File: src/rtl/quad_encoder_if.sv
// Quadrature encoder front end: per-channel synchroniser and glitch filter on
// A/B/Z, x4 decode into a wrapping shaft position and signed running count,
// index pulse handling, illegal-transition counting and windowed velocity.
module quad_encoder_if #(
  parameter int PPR       = 334,
  parameter int CNT_W     = 32,
  parameter int FILT_LEN  = 4,
  parameter int VEL_WIN   = 100000,
  parameter int VEL_W     = 16,
  parameter int ERR_W     = 8,
  parameter int INDEX_RST = 1,
  localparam int POS_W    = $clog2(4*PPR)
) (
  input  logic                    clk,
  input  logic                    rst,
  input  logic                    clr,
  input  logic                    qa,
  input  logic                    qb,
  input  logic                    qz,
  output logic                    dir,
  output logic                    step,
  output logic [POS_W-1:0]        pos,
  output logic signed [CNT_W-1:0] cnt,
  output logic signed [VEL_W-1:0] vel,
  output logic                    vel_valid,
  output logic                    idx,
  output logic                    err,
  output logic [ERR_W-1:0]        err_cnt
);

  localparam int FCNT_W = $clog2(FILT_LEN + 1);
  localparam int WIN_W  = $clog2(VEL_WIN);
  localparam logic [POS_W-1:0]        POS_MAX   = POS_W'(4*PPR - 1);
  localparam logic signed [VEL_W-1:0] DELTA_MAX = {1'b0, {(VEL_W-1){1'b1}}};
  localparam logic signed [VEL_W-1:0] DELTA_MIN = {1'b1, {(VEL_W-1){1'b0}}};

  // Channel order in the vectors below is {Z, B, A}.
  logic [2:0] sync1;
  logic [2:0] sync2;
  logic [2:0] filt;

  // Two-flop synchroniser for the asynchronous encoder pins.
  always_ff @(posedge clk or negedge rst) begin
    if (!rst) begin
      sync1 <= '0;
      sync2 <= '0;
    end else begin
      sync1 <= {qz, qb, qa};
      sync2 <= sync1;
    end
  end

  for (genvar i = 0; i < 3; i++) begin : g_filt
    logic              filt_q;
    logic [FCNT_W-1:0] fcnt;

    // Accept a new level only after it has differed for FILT_LEN straight cycles.
    always_ff @(posedge clk or negedge rst) begin
      if (!rst) begin
        filt_q <= 1'b0;
        fcnt   <= '0;
      end else if (sync2[i] == filt_q) begin
        fcnt <= '0;
      end else if (fcnt == FCNT_W'(FILT_LEN - 1)) begin
        filt_q <= sync2[i];
        fcnt   <= '0;
      end else begin
        fcnt <= fcnt + FCNT_W'(1);
      end
    end

    assign filt[i] = filt_q;
  end

  logic [1:0] prev_ab;
  logic       z_prev;
  logic [1:0] cur_ph;
  logic [1:0] prev_ph;
  logic [1:0] ph_diff;
  logic       fwd;
  logic       rev;
  logic       bad;
  logic       z_rise;
  logic signed [VEL_W-1:0] delta;
  logic signed [VEL_W-1:0] delta_next;
  logic [WIN_W-1:0]        win;

  // Map Gray-coded {B,A} to a phase 0..3 so direction falls out of a modulo-4 difference.
  always_comb begin
    cur_ph  = {filt[1], filt[1] ^ filt[0]};
    prev_ph = {prev_ab[1], prev_ab[1] ^ prev_ab[0]};
    ph_diff = cur_ph - prev_ph;
    fwd     = (ph_diff == 2'd1);
    rev     = (ph_diff == 2'd3);
    bad     = (ph_diff == 2'd2);
    z_rise  = filt[2] & ~z_prev;
  end

  // Saturating per-window step accumulator input.
  always_comb begin
    delta_next = delta;
    if (fwd && delta != DELTA_MAX) begin
      delta_next = delta + VEL_W'(1);
    end else if (rev && delta != DELTA_MIN) begin
      delta_next = delta - VEL_W'(1);
    end
  end

  // Decode: step/dir/pos/cnt, index and illegal-transition bookkeeping; clr wins over updates.
  always_ff @(posedge clk or negedge rst) begin
    if (!rst) begin
      prev_ab <= 2'b00;
      z_prev  <= 1'b0;
      step    <= 1'b0;
      dir     <= 1'b0;
      idx     <= 1'b0;
      err     <= 1'b0;
      pos     <= '0;
      cnt     <= '0;
      err_cnt <= '0;
    end else begin
      prev_ab <= filt[1:0];
      z_prev  <= filt[2];
      step    <= fwd | rev;
      idx     <= z_rise;
      err     <= bad;
      if (fwd) begin
        dir <= 1'b1;
      end else if (rev) begin
        dir <= 1'b0;
      end
      if (clr) begin
        pos     <= '0;
        cnt     <= '0;
        err_cnt <= '0;
      end else begin
        if (fwd) begin
          cnt <= cnt + CNT_W'(1);
        end else if (rev) begin
          cnt <= cnt - CNT_W'(1);
        end
        if (INDEX_RST != 0 && z_rise) begin
          pos <= '0;
        end else if (fwd) begin
          pos <= (pos == POS_MAX) ? '0 : pos + POS_W'(1);
        end else if (rev) begin
          pos <= (pos == '0) ? POS_MAX : pos - POS_W'(1);
        end
        if (bad && err_cnt != '1) begin
          err_cnt <= err_cnt + ERR_W'(1);
        end
      end
    end
  end

  // Velocity window: publish the step total (including this cycle's step) at window end.
  always_ff @(posedge clk or negedge rst) begin
    if (!rst) begin
      win       <= '0;
      delta     <= '0;
      vel       <= '0;
      vel_valid <= 1'b0;
    end else if (win == WIN_W'(VEL_WIN - 1)) begin
      vel       <= delta_next;
      vel_valid <= 1'b1;
      delta     <= '0;
      win       <= '0;
    end else begin
      vel_valid <= 1'b0;
      delta     <= delta_next;
      win       <= win + WIN_W'(1);
    end
  end

endmodule

File: config.mk
export PLATFORM = ihp-sg13g2
export DESIGN_NAME = quad_encoder_if
export DESIGN_NICKNAME = d
export VERILOG_FILES = /design/src/rtl/quad_encoder_if.sv
export SDC_FILE = /design/constraint.sdc
export NUM_CORES = 1
export LEC_CHECK = 0
export BUFFER_PORTS_ARGS = -buffer_cell sg13g2_buf_4
export CORE_MARGIN = 30
export CORE_UTILIZATION = 40
export CTS_CLUSTER_SIZE = 4
export DETAILED_ROUTE_END_ITERATION = 6
export PLACE_DENSITY_LB_ADDON = 0.08
export REMOVE_ABC_BUFFERS = 1
export SYNTH_ARGS = -nofsm -noshare
export SYNTH_HDL_FRONTEND = slang
export SYNTH_SLANG_ARGS = --single-unit
File: constraint.sdc
create_clock -name clk -period 2 [get_ports clk]
set_input_delay 0.3 -clock clk [delete_from_list [all_inputs] [get_ports clk]]
set_output_delay 0.3 -clock clk [all_outputs]
set_load 0.1 [all_outputs]
# Word-level counts from Yosys, hierarchy flattened
# Cells that the tools add are included.
# W data, S select, Z words.
# word_totals
register_bits,126
inputBits,6
output_inout_bits,72
# op_classes
add_sub_neg,12
eq_ne,14
muxes,24
n_bitwise,8
n_reduce_logical,11
# ops
cell,n
$mux W32,3
$mux W11,6
$mux W16,3
$add A32 B2 Y32 const B,1
$ne A16 B16 Y1 const B,2
$sub A32 B2 Y32 const B,1
$mux W3,6
$add A17 B1 Y17 const B,1
$eq A17 B17 Y1 const B,1
$mux W17,1
$add A16 B2 Y16 const B,1
$mux W8,2
$sub A16 B2 Y16 const B,1
$add A11 B1 Y11 const B,1
$eq A11 B11 Y1 const B,1
$logic_not A11 Y1,1
$sub A11 B1 Y11 const B,1
$add A3 B1 Y3 const B,3
$eq A3 B2 Y1 const B,3
$add A8 B1 Y8 const B,1
$ne A8 B8 Y1 const B,1
$reduce_and A2 Y1,3
$eq A2 B2 Y1 const B,2
$not A1 Y1,4
11 further kinds,19

# Depth between registers and ports, before layout
# Gate-level depths: netlist of the first run.
# depth
ltp_word,7
ltp_mapped,11

# Worst setup path before layout of the first run
# OpenSTA, ideal clock, no wires.
# synth_path
kind,register to register
startpoint,register cnt[2]
endpoint,register cnt[19]
arrival_time_ps,1644
t_required_ps,1882
slack_ps,238
stages_incl_launch_ff,9
path_buffers,2
synth_period_minus_slack_ps,1762
path_cell_list,dfrbpq_1 buf_16 nand4_1 or4_1 or2_1 a221oi_1 buf_4 a22oi_1 mux2_1
# synth_between
elab_chain_cells,4
# synth_rtl
item,line,source
"start, declared",23,"output logic signed [CNT_W-1:0] cnt,"
"start signal, assigned",138,cnt <= cnt + CNT_W'(1);
"start signal, assigned",140,cnt <= cnt - CNT_W'(1);
$sub A32 B2 Y32,140,
$mux W32,139,end else if (rev) begin
$mux W32 *,137,if (fwd) begin
$mux W32 *,132,if (clr) begin
# Every way passes the cells marked *; elsewhere a longest branch is shown, timed or not. The select of a mux whose other input is x is not followed.
# A chain may end at the register's enable or synchronous reset.

# Final worst setup path of the first run
# layout_path
startpoint,register g_filt[0].filt_q
endpoint,register vel[14]
# layout_between
elab_chain_cells,6
# layout_rtl
item,line,source
"start, declared",54,logic filt_q;
"start signal, assigned",65,filt_q <= sync2[i];
$xor A1 B1 Y1 *,90,"cur_ph = {filt[1], filt[1] ^ filt[0]};"
$sub A2 B2 Y2 *,92,ph_diff = cur_ph - prev_ph;
$eq A2 B2 Y1,94,rev = (ph_diff == 2'd3);
$logic_and A1 B1 Y1,104,end else if (rev && delta != DELTA_MIN) begin
$mux W16,104,
$mux W16 *,102,if (fwd && delta != DELTA_MAX) begin
"end signal, assigned",164,vel <= delta_next;
"end, declared",24,"output logic signed [VEL_W-1:0] vel,"
# Every way passes the cells marked *; elsewhere a longest branch is shown, timed or not.

==> results of run 1 <==
==> sequential cells by signal, summed over array words and instances (netlist names), 8 cells and up <==
| name | flops |
|---|---|
| g_filt.fcnt | 9 |
| win | 17 |
| vel | 16 |
| delta | 16 |
| pos | 11 |
| err_cnt | 8 |
| cnt | 32 |
==> final timing paths <==
check | end | start
worst max register to register | vel[14]$_DFFE_PN0P_ | g_filt[0].filt_q$_DFFE_PN0P_
worst min register to register | sync2[1]$_DFF_PN0_ | sync1[1]$_DFF_PN0_
worst min-delay path | sync2[1]$_DFF_PN0_ | sync1[1]$_DFF_PN0_
max in group asynchronous | cnt[20]$_DFFE_PN0P_ | rst
min in group asynchronous | delta[13]$_DFF_PN0_ | rst
worst max-delay path | vel[14]$_DFFE_PN0P_ | g_filt[0].filt_q$_DFFE_PN0P_
==> cell usage in the layout, fill, tap and decap left out, types with 13 or more instances in the layout <==
cell / netlist / routed
nor2b_1: 18 / 18
buf_4: 15 / 78
nor4_1: 14 / 14
nand2_1: 52 / 52
nand4_1: 37 / 37
a22oi_1: 20 / 20
inv_1: 27 / 29
or2_1: 17 / 17
a21o_1: 14 / 14
xnor2_1: 40 / 40
buf_1: 31 / 84
xor2_1: 20 / 20
nand3_1: 45 / 45
and2_1: 23 / 23
mux2_1: 25 / 25
o21ai_1: 35 / 35
and3_1: 15 / 15
buf_16: 2 / 16
a21oi_1: 40 / 40
dfrbpq_1: 126 / 126
nor2_1: 110 / 110
buf_8: 4 / 34
and4_1: 14 / 14
nor3_1: 42 / 42
nand2b_1: 13 / 13
==> stage by stage <==
stage	hold WS, ps	utilization, %	area, sq um	setup WS (ps)	TNS, ps
after CTS	4.03	47.4	16400	237	0
after detailed placement	184	43.0	14900	234	0
after global routing	199	47.5	16500	88.0	0
after floorplan	184	-	13100	-238	-5810
after global placement	186	43.0	14900	366	0
final	191	47.5	16500	217	0
==> where the power goes <==
| group | switching [mW] | total, mW | internal (mW) |
|---|---|---|---|
| sequential | 0.407 | 4.57 | 4.17 |
| clock | 0.971 | 3.34 | 2.37 |
| combinational | 3.30 | 5.12 | 1.82 |
==> worst max-delay path, stage by stage, from the launching register on <==
cell and delay, ps:
dfrbpq_1 240, xor2_1 310, nand2_1 240, buf_1 190
buf_1 160, nor4_1 220, or3_1 130, o21ai_1 80
o21ai_1 90
==> logic make-up after synthesis <==
kind of cell,Yosys count
simple gates,442
buf+inv,118
flops,126
xor+xnor,60
compound gates,122
mux,25
==> repair_timing <==
action                    4_1_cts  5_1_grt
resized for setup               0        0
hold endpoints to repair        2        1
hold buffers                    2        1
==> cell type report <==
type / instances / area share, %
Multi-Input combinational cell: 649 / 41.2
Sequential cell: 126 / 37.5
Timing Repair Buffer: 168 / 11.1
Clock buffer: 49 / 9.14
Inverter: 28 / 0.937
Clock inverter: 2 / 0.0661
==> metal layers <==
metal | wire, microns | GRT usage, % | vias up
Metal5 | 23 | 0 | -
Metal4 | 703 | 0 | 4
Metal3 | 13200 | 10.2 | 155
Metal2 | 15600 | 16.1 | 3173
Metal1 | - | - | 3450
==> impl_metrics.toml, run 1 <==
[yosys]
synth_comb_area_leader = "simple AND/OR/NAND/NOR gates"
yosysUniqueCellTypes = 36
yosys.area.top_type_share_pct = 43.8
synthMuxAreaShare_pct = 3.22
synth.most_common_cell = "dfrbpq_1"
synth-seq-area-share_pct = 43.8
synth.avg_cell_area_sq_um = 15.8
synthSimpleGateAreaFrac_pct = 29.8
yosys-top-cells-count = "dfrbpq_1 (126), nor2_1 (110), nand2_1 (52), nand3_1 (45), nor3_1 (42)"
yosysWarningCount = 1
ys_ff_latch = 126
yosysTopAreaCell = "dfrbpq_1"
synthFlopType = "dfrbpq_1"
postSynthCellCount = 893
synth_compound_area_share_pct = 8.97
syn-cell-area_sq_mm = 0.0141
synthTopCellsByArea = "dfrbpq_1 (44%), nor2_1 (5.7%), xnor2_1 (4.1%), mux2_1 (3.2%), nand3_1 (2.9%)"
synth-xor-area-share_pct = 6.18

[clock_network]
cts_root_buf = "buf_8"
htreeDepth = 5
clk_latency_ps = 370
numCtsBuffers = 49
clkTransAtPathRegs_ps = 30
clkSinkCount = 126
cts_setup_buffers = 0
cts_buffer_depth = 3
cts_tree = "built"

[drt]
drc = 0
routed_wl_microns = 29500
firstDrtPassIters = 5
viasPerCell = 6.64
drt.antenna.violating_nets = 0
vias = 6782
drtIter0Drc = 419
post_drt_wl_per_cell_microns = 28.9

[placed_design]
port_buffers = 77
place.gp.congestion = 0.510
hpwl_microns = 22500
dpl.cell_count = 968

[grt]
grt_usage_pct = 6.43
gr-total-overflow = 0
grt_pass1_vias = 6886
grt_pass1_wl_microns = 46600
antenna_found_initial = 0
grt_max_degree = 17

[worst_setup_path]
worstSetupPathType = "flip-flop to flip-flop"
cp_max_fo = 8
cp.arrival_ps = 2020
critical_path_required_ps = 2240
cp-start-kind = "flip-flop"
r2r_slack_ps = 220
r2r_cells = 8
endpoint_kind = "flip-flop"

[power]
power.leakage_nw = 1240
p_per_area_mw_per_mm2 = 792
max-vdd-ir-drop_mv = 17.1
p_total_mw = 13.0

[floorplanning]
pin_count = 78
die_h_microns = 248
initial_core_util_pct = 40.6
tapCellCount = 0
dieArea_sq_mm = 0.0613
rows = 49
core_sq_mm = 0.0347
die_w_microns = 248

[sta]
clock.fmax_mhz = 561
finalHoldViolCount = 0
period_share_pct = 89.2
tightest_slew_ps = 407
setup_violations = 0
timing.final.crit_period_ps = 1780
slew_headroom_pct = 83.8
final_max_slew_viol_count = 0
skew_ps = 10.9
rsz0062_at_grt = "no"
drv_fanout = 1

[final_layout]
area_growth_pct = 16.9
final-instance-count-excl-fill = 1022
drive_above_1_share_pct = 14.7
n_antenna_cell = 0
layout.nets = 1028
nFillCells = 2050
seqCellArea_sq_mm = 0.00617
multi_input_area_sq_mm = 0.00678

[status]
status = "complete, but fails checks"
violations = "fanout limit"

[worst_hold_path]
hp-class = "flip-flop to flip-flop"
min_path_cells = 0

[job]
cap_violations = 0
Note: power is estimated with default switching activity, not from simulation.
==> inputs of run 2 (changes only) <==
- CELL_PAD_IN_SITES_DETAIL_PLACEMENT: not set -> 1
- CELL_PAD_IN_SITES_GLOBAL_PLACEMENT: not set -> 2
==> impl_metrics.toml, run 2 (synthesis results as in run 1) <==
[status]
status = "complete, but fails checks"
violations = "fanout limit"

[sta]
period_share_pct = 89.4
whs_ps = 108
clock.fmax_mhz = 559
skew_ps = 7.40
setup_violations = 0
tightest_slew_ps = 404
drv_fanout = 1
finalHoldViolCount = 0
final_max_slew_viol_count = 0
rsz0062_at_grt = "no"
slew_headroom_pct = 83.9
fin_ws_ps = 212
timing.final.crit_period_ps = 1790

[drt]
vias = 6814
wl_metal2_microns = 17700
firstDrtPassIters = 4
drc = 0
routed_wl_microns = 32400
metal4_length_microns = 496
top_layer = "Metal5"
drt.antenna.violating_nets = 0
wl_metal3_microns = 14300
post_drt_wl_per_cell_microns = 31.8
viasPerCell = 6.67
drtIter0Drc = 395

[worst_hold_path]
min_to = "cnt[5]$_DFFE_PN0P_"
min_path_cells = 2
hp-class = "input pin to flip-flop"
hold_path_startpoint = "clr"

[floorplanning]
rows = 49
die_h_microns = 248
tapCellCount = 0
pin_count = 78
dieArea_sq_mm = 0.0613
initial_core_util_pct = 40.6
die_w_microns = 248
core_sq_mm = 0.0347

[clock_network]
htreeDepth = 5
cts_tree = "built"
clkTransAtPathRegs_ps = 30
cts_root_buf = "buf_8"
clkSinkCount = 126
cts_setup_buffers = 0
cts_buffer_depth = 3
numCtsBuffers = 49
clk_latency_ps = 370

[final_layout]
largest_registers = "cnt: 32 flops, win: 17 flops"
drive_above_1_share_pct = 15.0
area_growth_pct = 16.7
layout.nets = 1027
nFillCells = 2352
layout_common_cells = "dfrbpq_1 (126), nor2_1 (110), buf_1 (80), buf_4 (77), nand2_1 (52)"
regMostFlops = "cnt"
n_antenna_cell = 0
largest_reg_flops = 32
final_common_cell = "dfrbpq_1"

[worst_setup_path]
cp-start-kind = "flip-flop"
cp.arrival_ps = 2010
cp_max_fo = 8
r2r_start = "g_filt[0].filt_q$_DFFE_PN0P_"
worstSetupPathType = "flip-flop to flip-flop"
r2r_slack_ps = 210
critical_path_required_ps = 2220
timing.rr.end = "pos[10]$_DFFE_PN0P_"
endpoint_kind = "flip-flop"
r2r_cells = 8

[placed_design]
port_buffers = 77
place.gp.congestion = 0.506
hpwl_microns = 24900
pre_cts_slack_ps = 172

[job]
cap_violations = 0

[grt]
antenna_found_initial = 0
grt_pass1_vias = 7215
grt_pass1_wl_microns = 51100
gr-total-overflow = 0
grt_max_degree = 17
grt_usage_pct = 7.03

[power]
p_per_area_mw_per_mm2 = 801
power.leakage_nw = 1150
max-vdd-ir-drop_mv = 12.3
[run 2: cell type report]
class	count	area, sq um	area share, %
inverters	28	154	0.938
repair buffers	167	1810	11.0
clock buffers	49	1500	9.15
multi-input cells	649	6780	41.3
flip-flops and latches	126	6170	37.6
clock inverters	2	10.9	0.0662
[run 2: stage by stage]
step | cells | setup TNS (ps) | utilization [%] | total power, mW | cell area [sq um]
after detailed placement | 967 | 0 | 42.9 | 9.83 | 14900
final | 1021 | 0 | 47.4 | 13.2 | 16400
after global placement | 967 | 0 | 42.9 | 9.68 | 14900
after CTS | 1021 | 0 | 47.4 | 13.2 | 16400
after floorplan | 803 | -5810 | - | 8.14 | 13100
after global routing | 1021 | 0 | 47.4 | 13.9 | 16400
[run 2: how the worst max path moves through the flow]
stage                                       startpoint                  end  slack (ps)  cells past startpoint
after floorplan                       win[1]$_DFF_PN0_   vel[1]$_DFFE_PN0P_        -240                      6
after global placement    g_filt[0].filt_q$_DFFE_PN0P_  cnt[26]$_DFFE_PN0P_         310                      7
after detailed placement  g_filt[0].filt_q$_DFFE_PN0P_  pos[10]$_DFFE_PN0P_         170                      8
after CTS                 g_filt[0].filt_q$_DFFE_PN0P_  pos[10]$_DFFE_PN0P_         190                      8
after global routing      g_filt[0].filt_q$_DFFE_PN0P_  pos[10]$_DFFE_PN0P_          40                      8
final                     g_filt[0].filt_q$_DFFE_PN0P_  pos[10]$_DFFE_PN0P_         210                      8
[run 2: timing repair]
| item | 4_1_cts | 5_1_grt |
|---|---|---|
| hold endpoints to repair | 3 | 0 |
| hold buffers | 3 | 0 |
| gates resized for setup | 0 | 0 |
[run 2: routing by layer]
metal / global-route usage (%) / vias up
Metal3: 10.9 / 94
Metal4: 0.0493 / 2
Metal1: - / 3458
Metal2: 17.9 / 3260
Metal5: 0 / -
[run 2: where the power goes]
group / total, mW / internal [mW] / switching, mW
Clock: 3.35 / 2.37 / 0.980
Combinational: 5.22 / 1.79 / 3.43
Sequential: 4.59 / 4.17 / 0.420
Total: 13.2 / 8.33 / 4.83
[run 2: critical path: stages (launching register included)]
cell and delay, ps:
dfrbpq_1 260, xor2_1 290, nand2_1 190, buf_2 180, buf_2 150, a21oi_2 150, and4_1 200, o21ai_1 70
a221oi_1 160
